<file path="config.mk">
export PLATFORM = asap7
export DESIGN_NAME = countdown_timer
export DESIGN_NICKNAME = d
export VERILOG_FILES = /design/src/rtl/countdown_pkg.sv /design/src/rtl/bcd_down_digit.sv /design/src/rtl/countdown_timer.sv
export SDC_FILE = /design/constraint.sdc
export NUM_CORES = 1
export LEC_CHECK = 0
export BUFFER_PORTS_ARGS = -buffer_cell BUFx2_ASAP7_75t_R
export CAP_MARGIN = 30
export CELL_PAD_IN_SITES_DETAIL_PLACEMENT = 1
export CELL_PAD_IN_SITES_GLOBAL_PLACEMENT = 1
export CORE_MARGIN = 1.2
export CORE_UTILIZATION = 35
export CORNER = TC
export DETAILED_ROUTE_END_ITERATION = 8
export PLACE_DENSITY_LB_ADDON = 0.1
export SYNTH_ARGS = -nofsm -noshare
export SYNTH_HDL_FRONTEND = slang
export SYNTH_SLANG_ARGS = --single-unit
export TNS_END_PERCENT = 1
</file>
<file path="constraint.sdc">
# times in ps, capacitances in fF
create_clock -name CLK -period 460 [get_ports CLK]
set_input_delay 138 -clock CLK [delete_from_list [all_inputs] [get_ports CLK]]
set_output_delay 138 -clock CLK [all_outputs]
set_load 2 [all_outputs]
</file>
<file path="src/rtl/countdown_pkg.sv">
// countdown_pkg: shared types for the 3-digit BCD countdown timer.
// Holds the FSM state enum, BCD digit type and clamp helper.
package countdown_pkg;

   typedef enum logic [1:0] {
      IDLE,
      RUN,
      PAUSE,
      EXPIRED
   } state_t;

   typedef logic [3:0] bcd_t;

   localparam bcd_t BCD_MAX = 4'd9;

   typedef struct packed {
      bcd_t h;
      bcd_t t;
      bcd_t u;
   } bcd3_t;

   function automatic bcd_t bcd_clamp(input bcd_t d);
      return (d > BCD_MAX) ? BCD_MAX : d;
   endfunction

endpackage

</file>
<file path="src/rtl/bcd_down_digit.sv">
// bcd_down_digit: one registered BCD decade with load and borrow chain.
// Loads clamp to 9; a decrement from 0 wraps to 9 and raises borrow_out.
module bcd_down_digit
   import countdown_pkg::*;
(
   input  logic       CLK,
   input  logic       RESET_N,
   input  logic       load,
   input  logic [3:0] load_val,
   input  logic       dec_in,
   output logic [3:0] digit,
   output logic       borrow_out
);

   assign borrow_out = dec_in && (digit == 4'd0);

   always_ff @(posedge CLK or negedge RESET_N) begin
      if (!RESET_N) begin
         digit <= 4'd0;
      end else if (load) begin
         digit <= bcd_clamp(load_val);
      end else if (dec_in) begin
         digit <= (digit == 4'd0) ? BCD_MAX : digit - 4'd1;
      end
   end

endmodule

</file>
<file path="src/rtl/countdown_timer.sv">
// countdown_timer: 3-digit BCD countdown, IDLE/RUN/PAUSE/EXPIRED FSM.
// Define COUNTDOWN_ALARM_BLINK_EN to blink ALARM every PRESCALE/2 cycles.
module countdown_timer
   import countdown_pkg::*;
#(
   parameter int PRESCALE = 100000000
)
(
   input  logic       CLK,
   input  logic       RESET_N,
   input  logic       START_STOP,
   input  logic       LOAD,
   input  logic [3:0] LOAD_UNITS,
   input  logic [3:0] LOAD_TENS,
   input  logic [3:0] LOAD_HUNDREDS,
   output logic [3:0] units,
   output logic [3:0] tens,
   output logic [3:0] hundreds,
   output logic       RUNNING,
   output logic       ALARM
);

   localparam int PW = (PRESCALE > 2) ? $clog2(PRESCALE) : 1;

   state_t        state;
   logic [PW-1:0] presc;
   bcd3_t         preset;
   bcd3_t         ld_req;
   bcd3_t         load_val;
   logic          presc_end;
   logic          cnt_nz;
   logic          cnt_last;
   logic          tick;
   logic          load_en;
   logic          b_u;
   logic          b_t;
   logic          b_h;
   logic          expire;

   assign ld_req    = {LOAD_HUNDREDS, LOAD_TENS, LOAD_UNITS};
   assign presc_end = (presc == PW'(PRESCALE - 1));
   assign cnt_nz    = |{hundreds, tens, units};
   assign cnt_last  = (hundreds == 4'd0) && (tens == 4'd0)
                   && (units == 4'd1);
   // Gating on a non-zero count keeps the chain from wrapping below 000.
   assign tick      = (state == RUN) && presc_end && cnt_nz;
   assign expire    = tick && (cnt_last || b_h);
   assign load_en   = LOAD || ((state == EXPIRED) && START_STOP);
   assign load_val  = LOAD ? ld_req : preset;

   bcd_down_digit u_units (
      .CLK        (CLK),
      .RESET_N    (RESET_N),
      .load       (load_en),
      .load_val   (load_val.u),
      .dec_in     (tick),
      .digit      (units),
      .borrow_out (b_u)
   );

   bcd_down_digit u_tens (
      .CLK        (CLK),
      .RESET_N    (RESET_N),
      .load       (load_en),
      .load_val   (load_val.t),
      .dec_in     (b_u),
      .digit      (tens),
      .borrow_out (b_t)
   );

   bcd_down_digit u_hundreds (
      .CLK        (CLK),
      .RESET_N    (RESET_N),
      .load       (load_en),
      .load_val   (load_val.h),
      .dec_in     (b_t),
      .digit      (hundreds),
      .borrow_out (b_h)
   );

`ifdef COUNTDOWN_ALARM_BLINK_EN
   localparam int HALF = PRESCALE / 2;

   logic [PW-1:0] blink;
   logic          blink_flip;

   assign blink_flip = (state == EXPIRED) && (blink == PW'(HALF - 1));

   always_ff @(posedge CLK or negedge RESET_N) begin
      if (!RESET_N) begin
         blink <= '0;
      end else if (state != EXPIRED || blink_flip) begin
         blink <= '0;
      end else begin
         blink <= blink + PW'(1);
      end
   end
`endif

   always_ff @(posedge CLK or negedge RESET_N) begin
      if (!RESET_N) begin
         state   <= IDLE;
         presc   <= '0;
         preset  <= '0;
         RUNNING <= 1'b0;
         ALARM   <= 1'b0;
      end else if (LOAD) begin
         state   <= IDLE;
         presc   <= '0;
         preset  <= {bcd_clamp(LOAD_HUNDREDS),
                     bcd_clamp(LOAD_TENS),
                     bcd_clamp(LOAD_UNITS)};
         RUNNING <= 1'b0;
         ALARM   <= 1'b0;
      end else begin
         unique case (state)
            IDLE: begin
               presc <= '0;
               if (START_STOP && cnt_nz) begin
                  state   <= RUN;
                  RUNNING <= 1'b1;
               end
            end
            RUN: begin
               presc <= presc_end ? '0 : presc + PW'(1);
               // The tick completes first; a pause then holds that value.
               if (expire) begin
                  state   <= EXPIRED;
                  RUNNING <= 1'b0;
                  ALARM   <= 1'b1;
               end else if (START_STOP) begin
                  state   <= PAUSE;
                  RUNNING <= 1'b0;
               end
            end
            PAUSE: begin
               if (START_STOP) begin
                  state   <= RUN;
                  RUNNING <= 1'b1;
               end
            end
            EXPIRED: begin
               presc <= '0;
               if (START_STOP) begin
                  state <= IDLE;
                  ALARM <= 1'b0;
               end
`ifdef COUNTDOWN_ALARM_BLINK_EN
               else if (blink_flip) begin
                  ALARM <= ~ALARM;
               end
`endif
            end
            default: begin
               state <= IDLE;
            end
         endcase
      end
   end

endmodule

</file>
## Word level (Yosys, flattened, before mapping)

Index checks and enable logic that the tools add are counted.

| word-level totals | value |
|---|---|
| bits in registers | 55 |
| ROM bits | 0 |
| input bits | 16 |
| output and inout port bits | 14 |
| memories kept | 0 |
| bits in writable memories | 0 |
| bits in latches | 0 |
| logic and storage cells | 92 |

| cells by class | value |
|---|---|
| divide/modulo/power cells | 0 |
| add/sub/neg operators | 4 |
| multipliers | 0 |
| reductions and logical operators | 27 |
| eq/ne operators | 10 |
| shift-type cells | 0 |
| bitwise operators | 0 |
| mux-type cells | 35 |
| magnitude comparators | 6 |

Operators with widths:

| kind | count |
|---|---|
| $mux 4 | 15 |
| $mux 27 | 2 |
| $pmux 27 s2 | 1 |
| $add 27x1->27 const B | 1 |
| $eq 27x27->1 const B | 1 |
| $gt 4x4->1 const B | 6 |
| $logic_not 4->1 | 3 |
| $mux 12 | 1 |
| $mux 2 | 6 |
| $ne 3x3->1 const B | 4 |
| $reduce_or 12->1 | 1 |
| $sub 4x1->4 const B | 3 |
| $logic_and 1x1->1 | 10 |
| $pmux 2 s4 | 1 |
| $reduce_and 4->1 | 2 |
| $mux 1 | 7 |
| $reduce_bool 2->1 | 3 |
| $reduce_bool 3->1 | 2 |
| $eq 2x2->1 const B | 2 |
| $eq 4x1->1 const B | 1 |
| $ne 4x4->1 const B | 1 |
| $reduce_bool 4->1 | 1 |
| $pmux 1 s3 | 1 |
| $reduce_and 3->1 | 1 |
| 5 further kinds | 6 |

## Depth between registers and ports, before layout

Gate-level depths: netlist of the first run.

| logic depth | value |
|---|---|
| depth after elaboration | 11 |
| mapped depth | 9 |
| depth with buffers taken out | 6 |

## Modules after synthesis

A second synthesis of the first run with hierarchy kept.

| second synthesis, totals | value |
|---|---|
| cells, all modules | 336 |
| area, all modules | 47.195 µm² |

By module, submodules not included:

| module | cells each | area an instance (µm²) | instances |
|---|---|---|---|
| countdown_timer | 237 | 34.598 | 1 |
| bcd_down_digit | 33 | 4.199 | 3 |

## Least setup slack after synthesis of the first run

OpenSTA, ideal clock, no wires.

| timing | value |
|---|---|
| path kind | input to register |
| start point | in LOAD |
| end point | reg presc[24] |
| slack | 65.7 ps |
| arrival | 366.1 ps |
| library setup time | 28.2 ps |
| required time | 431.8 ps |
| stages on the path | 9 |
| path through | BUFx3 > INVx2 > AO31x2 > OR3x1 > BUFx6f > OR3x1 > BUFx6f > OR3x1 > AOI211x1 |

| on the way | value |
|---|---|
| longest elaborated chain between the ends | 1 |
| elaborated cells between the ends (all ways) | 2 |
| those cells by class | mux (1); reduce/logical (1) |

Ends and longest elaborated chain:

| element | RTL line | source |
|---|---|---|
| start, declared | countdown_timer.sv:12 | `input logic LOAD,` |
| $reduce_bool 3->1 (no line) or $mux 27 (tied branches) | -- |  |
| end signal, assigned | countdown_timer.sv:125 | `presc <= presc_end ? '0 : presc + PW'(1);` |
| end, declared | countdown_timer.sv:26 | `logic [PW-1:0] presc;` |

Several ways; a longest one is shown, not always the timed one.
A chain may end at the register's enable or synchronous reset.

## Worst setup path in the final report of the first run

| timing | value |
|---|---|
| start point | reg presc[25] |
| end point | reg u_hundreds.digit[0] |

| on the way | value |
|---|---|
| longest elaborated chain between the ends | 6 |

Ends and longest elaborated chain:

| element | RTL line | source |
|---|---|---|
| $eq 27x27->1 | countdown_timer.sv:41 | `assign presc_end = (presc == PW'(PRESCALE - 1));` |
| $logic_and 1x1->1 (2 in a row) | countdown_timer.sv:46 | `assign tick = (state == RUN) && presc_end && cnt_nz;` |
| $logic_and 1x1->1 (2 in a row) | bcd_down_digit.sv:15 | `assign borrow_out = dec_in && (digit == 4'd0);` |
| $reduce_bool 2->1 (no line) | -- |  |
| end signal, assigned | bcd_down_digit.sv:21 | `digit <= bcd_clamp(load_val);` |
| end signal, assigned | bcd_down_digit.sv:23 | `digit <= (digit == 4'd0) ? BCD_MAX : digit - 4'd1;` |
| end, declared | bcd_down_digit.sv:11 | `output logic [3:0] digit,` |

Every way passes these cells.

==> results of run 1 <==
Yosys cell counts, drive strengths merged:
cell type	number
XOR2	4
AO31	2
AOI21	6
AND5	2
OAI22	2
NAND2	20
OA21	13
OAI21	8
TIEHI	1
AO21	28
OA22	1
OA211	8
BUF	15
AND3	28
OA31	2
AOI211	4
OR4	7
NOR3	1
AND2	11
XNOR2	8
NOR2	27
OR3	21
NAND3	2
OR2	9
AND4	7
DFFASRHQN	55
INV	27
sequential cells by signal, indices dropped and copies added (netlist names):
signal / flops
ALARM: 1
RUNNING: 1
presc: 27
preset: 12
state: 2
u_hundreds.digit: 4
u_tens.digit: 4
u_units.digit: 4
placed cells by master (no fill, tap or decap), types with 7 or more instances in the layout:
cell	n
OAI21x1	8
AO21x1	28
INVx1	26
OA211x2	8
XNOR2x2	8
OA21x2	13
OR2x2	9
NAND2x1	20
NOR2x1	27
AND4x1	7
DFFASRHQNx1	55
TIEHIx1	55
OR3x1	21
AND3x1	28
BUFx2	29
AND2x2	11
power groups by stage:
| stage | logic (mW) | registers (mW) | clock network (mW) |
|---|---|---|---|
| floorplan | 0.0465 | 0.109 | 0 |
| global placement | 0.0573 | 0.112 | 0 |
| detailed placement | 0.0576 | 0.112 | 0 |
| CTS | 0.0578 | 0.109 | 0.0951 |
| global route | 0.0611 | 0.110 | 0.0994 |
| finish | 0.0572 | 0.109 | 0.0926 |
final cells by class:
class,count,area (um^2),share of cell area
clock buffers,8,1.12,0.0211
inverters,27,1.20,0.0225
multi-input cells,221,22.8,0.428
flip-flops and latches,55,20.8,0.392
well taps,82,2.39,0.0449
tie cells,55,2.41,0.0452
repair buffers,33,2.46,0.0463
stage by stage:
stage          cell area [um^2]  cells
6_report                   53.2    481
5_1_grt                    53.2    481
4_1_cts                    53.2    481
3_5_place_dp               52.1    473
3_3_place_gp               52.1    473
2_1_floorplan              48.5    373
worst reg2reg max path: cells and delay by family, from the launching register on:
family | cells | stage delay, ps
compound gates | 1 | 20
flops | 1 | 84
simple gates | 4 | 194
xor+xnor | 1 | 36
kinds of logic (layout without fill, tap and decap cells):
logic type | count (synthesis) | after routing | share of synthesized area
other cells | 1 | 55 | 0.000948
flops | 55 | 55 | 0.452
xor+xnor | 12 | 12 | 0.0417
buf+inv | 42 | 68 | 0.0534
compound gates | 74 | 74 | 0.182
simple gates | 135 | 135 | 0.270
how the worst min path moves through the flow:
| stage | slack, ps | end | cells past startpoint | start |
|---|---|---|---|---|
| 5_1_grt | 65 | preset[7] | 1 | preset[7] |
| 3_3_place_gp | 63 | preset[7] | 1 | preset[7] |
| 2_1_floorplan | 59 | preset[7] | 1 | preset[7] |
| 4_1_cts | 63 | preset[7] | 1 | preset[7] |
| 3_5_place_dp | 62 | preset[7] | 1 | preset[7] |
| 6_report | 62 | preset[7] | 1 | preset[7] |
routing by layer:
| metal | up-vias | part of all wire | GRT usage |
|---|---|---|---|
| M1 | 1195 | - | - |
| M4 | 22 | 0.057 | 0.0194 |
| M5 | 0 | 0.023 | 0.0151 |
| M3 | 113 | 0.43 | 0.103 |
| M7 | - | 0 | 0 |
| M2 | 1821 | 0.49 | 0.153 |
| M6 | 0 | 0 | 0 |
==> impl_metrics.csv, run 1 <==
group,metric,value,unit
die,num_io_pins,30,
finish,diodes,0,
pwr,power.total,259,uW
critical_path,worstPathMaxFanout,8,
die,die_x,13.9,um
critical_path,reg2reg_depth,6,
routing,routed_via_density,6.55,
finish,fin_util,0.422,
timing,worst_slew_pin_slew,181,ps
place,pre_cts_ws,70.4,ps
critical_path,reg2reg_from,"presc[25]",
finish,drive_above_1_share,0.256,
critical_path,required,505,ps
routing,drt-initial-drc-count,52,
job,cap_violations,0,
place,hpwl,660,um
logic_synthesis,seq_area_frac_synth,0.452,
routing,m3_length,392,um
clock_tree,clk_pin_slew,31,ps
routing,ant_nets,0,
routing,wl_m4,52,um
logic_synthesis,syn_avg_cell_area,0.145,um^2
critical_path,critPathArrivalTime,396,ps
pwr,seq_power_share,0.421,
routing,wirelength_m2,439,um
timing,skew,4.20,ps
timing,whs,62.3,ps
die,core,126,um^2
clock_tree,clockBufferDepth,2,
pwr,peakVddDrop,0.00157,V
routing,wl_per_cell,1.88,um
clock_tree,numCtsBuffers,5,
timing,final.setup.worst_slack,109,ps
timing,setup_viol,0,
place,numPortBuffers,29,
critical_path,end_kind,"flip-flop",
timing,fmax,2850,MHz
clock_tree,htree_levels,2,
timing,rsz0062_at_grt,"no",
logic_synthesis,synth-seq-cells,55,
critical_path,reg2reg_slack,109,ps
clock_tree,ctsHoldBuffers,0,
pwr,p_leak,33.9,nW
finish,n_fill_cell,787,
timing,slew_headroom,0.433,
timing,finalHoldViolCount,0,
die,die-area,193,um^2
critical_path,cp-start-kind,"flip-flop",
critical_path,crit_buf_inv,0,
timing,drv_slew,0,
grt,grt_pass1_wl,1.47,mm
place,gp_congestion,0.522,
timing,period_share,0.764,
critical_path,max_stage_delay,84,ps
pwr,p_sw,85.7,uW
clock_tree,clkSinkCount,55,
die,die_h,13.9,um
clock_tree,clkLatencyLatePin,61,ps
critical_path,path_depth,6,
grt,grt_usage,0.0589,
grt,grt_pass1_vias,2929,
timing,min_period,351,ps
die,start_util,0.366,
routing,drc,0,
pwr,clockPowerShare,0.358,
pwr,internal-power,173,uW
logic_synthesis,synthCells,319,
finish,fin_nets,414,
routing,vias,3151,
routing,routed_wl,905,um
logic_synthesis,syn_area,46.1,um^2
critical_path,rr_endpoint,"u_hundreds.digit[0]",
critical_path,crit_path_cell_trace,"AND4x1 > AND5x1 > AND5x2 > AND3x1 > XNOR2x2 > OA21x2",
timing,setup_tns,0,ps
pwr,swShare,0.331,
grt,grt_max_degree,56,
logic_synthesis,synthTopCellsByArea,"DFFASRHQNx1, AND3x1, AO21x1",
critical_path,critPathCapture,"u_hundreds.digit[0]",
logic_synthesis,yosysTopAreaCell,"DFFASRHQNx1",
clock_tree,cts_root_buf,"BUFx4",
critical_path,slowest_stage,"DFFASRHQNx1",
critical_path,cp-startpoint,"presc[25]",
die,rows,41,
logic_synthesis,netlist-cell-type-count,32,
pwr,powerDensity,4870,mW/mm^2
finish,syn_to_final_growth,15.3,%
logic_synthesis,post-synth-top-area-fraction,0.452,
clock_tree,cts_resized,0,
worst_hold_path,min_path_type,"reg -> reg",
grt,grt-ovfl-total,0,
critical_path,cp_top_family,"simple AND/OR/NAND/NOR gates",
logic_synthesis,yosys_warnings,1,
critical_path,path_class,"reg -> reg",
pwr,p_comb_frac,0.221,
clock_tree,cts_tree,"built",
clock_tree,cts_setup_buffers,0,
outcome,status,"completed",
routing,first_pass_iters,3,
Note: power is estimated with default switching activity, not from simulation.
==> run 2: changes to the inputs <==
--- a/config.mk
+++ b/config.mk
@@ -5,6 +5,7 @@
 export SDC_FILE = /design/constraint.sdc
 export NUM_CORES = 1
 export LEC_CHECK = 0
+export ABC_AREA = 1
 export BUFFER_PORTS_ARGS = -buffer_cell BUFx2_ASAP7_75t_R
 export CAP_MARGIN = 30
 export CELL_PAD_IN_SITES_DETAIL_PLACEMENT = 1
==> constraint.sdc (replaced) <==
# times in ps, capacitances in fF
create_clock -name CLK -period 320 [get_ports CLK]
set_input_delay 96 -clock CLK [delete_from_list [all_inputs] [get_ports CLK]]
set_output_delay 96 -clock CLK [all_outputs]
set_load 2 [all_outputs]
==> run 2 against run 1 <==
Effect of this change: sequential cell count is the same; non-clock buffer count increased by 51; final cell count is 30% higher; worst hold slack got worse by 15 ps; register-to-register slack lost 97 ps; via count up 21%; wire length grew 22%; clock power grew 12%; clock-buffer cell count is 3 lower.
==> impl_metrics.csv, run 2 <==
group,metric,value,unit
outcome,status,"completed",
pwr,p_leak,46.3,nW
die,die_h,14.8,um
routing,routed_via_density,6.08,
clock_tree,clk_pin_slew,33,ps
grt,grt_usage,0.0635,
routing,wl_per_cell,1.76,um
die,start_util,0.360,
critical_path,reg2reg_from,"presc[0]",
clock_tree,cts_tree,"built",
finish,drive_above_1_share,0.289,
logic_synthesis,synthTopCellsByCount,"DFFASRHQNx1, NOR2x1, INVx1, NAND2x1, AO21x1",
place,gp_congestion,0.533,
routing,drc,0,
timing,skew,4.98,ps
finish,postLayoutCellArea,65.9,um^2
finish,n_fill_cell,976,
timing,drv_slew,0,
logic_synthesis,netlist-cell-type-count,39,
logic_synthesis,yosysTopAreaCell,"DFFASRHQNx1",
finish,syn_to_final_growth,21.8,%
pwr,powerDensity,10500,mW/mm^2
place,hpwl,872,um
logic_synthesis,async_flop_share,1.00,
pwr,power.total,690,uW
die,rows,45,
timing,fmax,3250,MHz
critical_path,path_class,"reg -> reg",
clock_tree,cts_root_buf,"BUFx4",
grt,grt_max_degree,29,
timing,period_share,0.962,
critical_path,reg2reg_depth,10,
timing,setup_tns,0,ps
finish,largest_reg_flops,27,
timing,worst_slew_pin_slew,152,ps
critical_path,worstPathMaxFanout,5,
critical_path,critPathCapture,"presc[24]",
clock_tree,cts_resized,0,
grt,grt_pass1_vias,3743,
logic_synthesis,synthTopCellsByArea,"DFFASRHQNx1, NOR2x1, NAND2x1",
critical_path,cp-start-kind,"flip-flop",
logic_synthesis,seq_area_frac_synth,0.386,
place,numPortBuffers,29,
finish,reg.largest.list,"presc x27, preset x12",
place,dpl_cell_area,64.9,um^2
critical_path,reg2reg_slack,12,ps
clock_tree,numCtsBuffers,5,
logic_synthesis,syn_avg_cell_area,0.134,um^2
finish,regMostFlops,"presc",
routing,drt-initial-drc-count,55,
timing,rsz0062_at_grt,"no",
timing,finalHoldViolCount,0,
critical_path,required,366,ps
routing,first_pass_iters,3,
routing,ant_nets,0,
pwr,peakVddDrop,0.00288,V
logic_synthesis,yosys_warnings,1,
routing,routed_wl,1.10,mm
grt,grt-ovfl-total,0,
logic_synthesis,synth_ff_type,"DFFASRHQNx1",
critical_path,end_kind,"flip-flop",
worst_hold_path,min_path_type,"in -> reg",
critical_path,critPathArrivalTime,353,ps
grt,grt_pass1_wl,1.85,mm
timing,setup_viol,0,
logic_synthesis,post-synth-top-area-fraction,0.386,
die,die-area,220,um^2
clock_tree,clkLatencyLatePin,63,ps
worst_hold_path,hold_depth,2,
finish,layout_common_cells,"DFFASRHQNx1, TIEHIx1, NOR2x1",
clock_tree,htree_levels,2,
timing,slew_headroom,0.526,
clock_tree,clkSinkCount,55,
logic_synthesis,syn_area,54.1,um^2
routing,vias,3803,
logic_synthesis,synth-seq-cells,55,
critical_path,cp-startpoint,"presc[0]",
die,num_io_pins,30,
place,place_inst,615,
finish,fin_nets,551,
logic_synthesis,synthCells,403,
finish,diodes,0,
die,die_x,14.8,um
die,core,150,um^2
clock_tree,ctsHoldBuffers,0,
finish,layout.cells.non_filler,626,
critical_path,rr_endpoint,"presc[24]",
job,cap_violations,0,
timing,whs,47.0,ps
clock_tree,clockBufferDepth,2,
timing,min_period,308,ps
[run 2: stage by stage]
stage                     setup slack (ps)   util
after floorplan                       7.35      -
after global placement                2.99  0.432
after detailed placement             0.746  0.432
after CTS                             4.57  0.437
after global routing                 0.194  0.438
final                                 12.1  0.438
[run 2: logic make-up after synthesis]
kind of cell | count (synthesis) | synth area share
AND/OR/NAND/NOR | 171 | 0.320
AO/OA/AOI/OAI | 99 | 0.201
buffers and inverters | 71 | 0.0747
flip-flops | 55 | 0.386
XOR/XNOR | 6 | 0.0178
other | 1 | 0.000809
[run 2: worst max-delay path, stage by stage (launching register included)]
cell	delay, ps
DFFASRHQNx1	73
NOR2x2	22
NAND2x2	20
NOR2x2	22
AND3x1	21
AND3x1	30
NAND2x1	33
NOR2x2	20
NAND2x1	18
INVx1	17
NOR2x2	11
[run 2: how the worst min path moves through the flow]
stage | start | endpoint
finish | LOAD_UNITS[3] | preset[2]
floorplan | ALARM | ALARM
global route | LOAD_UNITS[3] | preset[2]
global placement | ALARM | ALARM
CTS | LOAD_UNITS[3] | preset[1]
detailed placement | ALARM | ALARM
[run 2: power by group]
group | total (mW) | internal, mW | switching [mW]
clock network | 0.104 | 0.0328 | 0.0717
registers | 0.208 | 0.182 | 0.0262
logic | 0.377 | 0.170 | 0.207
[run 2: final cells by class]
cell class / instances / area, um^2 / area share
Multi-Input combinational cell: 276 / 29.1 / 0.442
Tap cell: 90 / 2.62 / 0.0398
Clock inverter: 3 / 0.233 / 0.00354
Sequential cell: 55 / 20.8 / 0.317
Tie cell: 55 / 2.41 / 0.0365
Clock buffer: 5 / 0.510 / 0.00775
Inverter: 58 / 2.73 / 0.0414
Timing Repair Buffer: 84 / 7.39 / 0.112
[run 2: routing by layer]
metal,GRT usage,vias up,wire [um],share of wire
M1,-,1519,-,-
M2,0.149,2188,489,0.44
M3,0.129,74,551,0.50
M4,0.0154,22,38,0.034
M5,0.0143,0,24,0.022
M6,0,0,0,0
M7,0,-,0,0
[run 2: timing repair]
action,4_1_cts,5_1_grt
setup buffers,0,3
endpoints found under the hold margin,0,0
endpoints found under the setup margin,0,4
==> run 3: changes to the inputs <==
--- a/config.mk
+++ b/config.mk
@@ -14,7 +14,7 @@
 export CORE_UTILIZATION = 35
 export CORNER = TC
 export DETAILED_ROUTE_END_ITERATION = 8
-export PLACE_DENSITY_LB_ADDON = 0.1
+export PLACE_DENSITY_LB_ADDON = 0.08
 export SYNTH_ARGS = -nofsm -noshare
 export SYNTH_HDL_FRONTEND = slang
 export SYNTH_SLANG_ARGS = --single-unit
==> run 3 against run 2 <==
Effect of this change: critical path depth stayed put; wire length fell by 1.2%; clock power increased by 12%; register-to-register slack hardly changed; clock-buffer cell count up 2; worst setup slack improved by 1.1 ps; design area decreased by 2.2%; sequential power grew 2%; final cell count shrank 2.7%; sequential share of layout area increased by 0.72 points; via count fell by 2.4%; clock skew is 0.092 ps higher; largest cell class unchanged; largest power group unchanged; highest routed layer unchanged.
==> impl_metrics.csv, run 3 (same netlist as run 2, synthesis figures left out) <==
group,metric,value,unit
outcome,status,"completed",
critical_path,end_kind,"flip-flop",
finish,reg.largest.list,"presc x27, preset x12",
finish,drive_above_1_share,0.266,
grt,grt_pass1_wl,1.81,mm
grt,grt_pass1_vias,3722,
critical_path,worstPathMaxFanout,5,
timing,period_share,0.959,
place,gp_congestion,0.537,
routing,first_pass_iters,3,
routing,drc,0,
job,cap_violations,0,
clock_tree,cts_root_buf,"BUFx4",
finish,regMostFlops,"presc",
finish,diodes,0,
grt,grt_max_degree,43,
timing,finalHoldViolCount,0,
timing,drv_slew,0,
die,die-area,220,um^2
pwr,p_leak,44.0,nW
critical_path,cp-start-kind,"flip-flop",
routing,wirelength_m2,456,um
grt,grt_usage,0.0627,
die,start_util,0.360,
pwr,peakVddDrop,0.00277,V
timing,slew_headroom,0.737,
timing,worst_slew_pin_slew,84.3,ps
place,hpwl,854,um
timing,rsz0062_at_grt,"no",
die,die_x,14.8,um
timing,setup_tns,0,ps
routing,routed_wl,1.09,mm
critical_path,required,367,ps
critical_path,max_stage_delay,75,ps
routing,m3_length,557,um
routing,top_layer_used,"M5",
timing,fmax,3260,MHz
finish,multi_input_area,29.1,um^2
clock_tree,htree_levels,2,
clock_tree,clockBufferDepth,2,
place,numPortBuffers,29,
critical_path,critPathArrivalTime,353,ps
clock_tree,cts_tree,"built",
clock_tree,numCtsBuffers,5,
routing,drt-initial-drc-count,99,
finish,layout_common_cells,"DFFASRHQNx1, TIEHIx1, NOR2x1",
critical_path,path_class,"reg -> reg",
routing,wl_m4,43,um
clock_tree,clkLatencyLatePin,62,ps
timing,setup_viol,0,
clock_tree,clk_pin_slew,32,ps
critical_path,crit_path_cell_trace,"NOR2x2 > NAND2x2 > NOR2x2 > AND3x1 > AND3x1 > NAND2x1 > NOR2x2 > NAND2x1 > INVx1 > NOR2x2",
critical_path,crit_top_cell,"NOR2x2",
timing,skew,5.08,ps
critical_path,slowest_stage,"DFFASRHQNx1",
clock_tree,clkSinkCount,55,
finish,fin_nets,534,
die,num_io_pins,30,
worst_hold_path,min_path_type,"in -> async",
finish,syn_to_final_growth,19.1,%
grt,grt-ovfl-total,0,
routing,wl_per_cell,1.79,um
die,die_h,14.8,um
finish,fin_util,0.429,
routing,routed_via_density,6.10,
finish,n_fill_cell,984,
die,rows,45,
timing,min_period,307,ps
routing,ant_nets,0,
die,core,150,um^2
clock_tree,ctsHoldBuffers,0,
pwr,powerDensity,10500,mW/mm^2
routing,vias,3712,
finish,largest_reg_flops,27,
finish,seq_area,20.8,um^2
## run 3: stage by stage
stage / power (mW) / instances / worst slack (ps) / cell area [um^2] / hold slack (ps)
after CTS: 0.682 / 606 / 9.04 / 64.1 / 31.4
final: 0.677 / 609 / 13.3 / 64.4 / 32.2
after global routing: 0.710 / 609 / 0.255 / 64.4 / 29.2
after detailed placement: 0.567 / 598 / 6.46 / 63.3 / 57.3
after global placement: 0.565 / 598 / 8.52 / 63.3 / 56.9
after floorplan: 0.481 / 457 / 7.35 / 56.4 / 54.8
## run 3: timing repair
action / in CTS / in global routing
setup buffers: 0 / 3
resized for setup: 0 / 0
hold endpoints to repair: 0 / 0
endpoints found under the setup margin: 0 / 3
## run 3: area by class of cell
class                      instances  area share
multi-input combinational        276       0.452
sequential                        55       0.324
timing repair buffer              67      0.0899
inverter                          58      0.0423
tap                               90      0.0408
tie                               55      0.0374
clock buffer                       7      0.0122
clock inverter                     1     0.00136
## run 3: final timing paths
path,to,slack [ps],startpoint,cells after the start
worst min-delay path,u_hundreds.digit[2],32,RESET_N,1
max in group asynchronous,presc[1],202,RESET_N,2
worst max-delay path,presc[24],13,presc[4],10
min in group CLK,preset[2],46,LOAD_UNITS[3],2
worst min register to register,ALARM,55,ALARM,1
worst max register to register,presc[24],13,presc[4],10
## run 3: worst max-delay path: cells and delay by family (launching register included)
kind	cells	cell delay, ps
and+or+nand+nor	9	198
DFF	1	75
buffers and inverters	1	17
## run 3: metal layers
layer	vias to the layer above	track usage
M1	1485	-
M2	2118	0.139
M3	87	0.130
M4	22	0.0161
M5	0	0.0176
M6	0	0
M7	-	0
## run 3: report_power, final
part           leakage [nW]  switching [mW]  internal, mW  total (mW)
combinational          34.5           0.198         0.150       0.348
clock                  1.07          0.0695        0.0463       0.116
sequential             8.47          0.0317         0.182       0.213
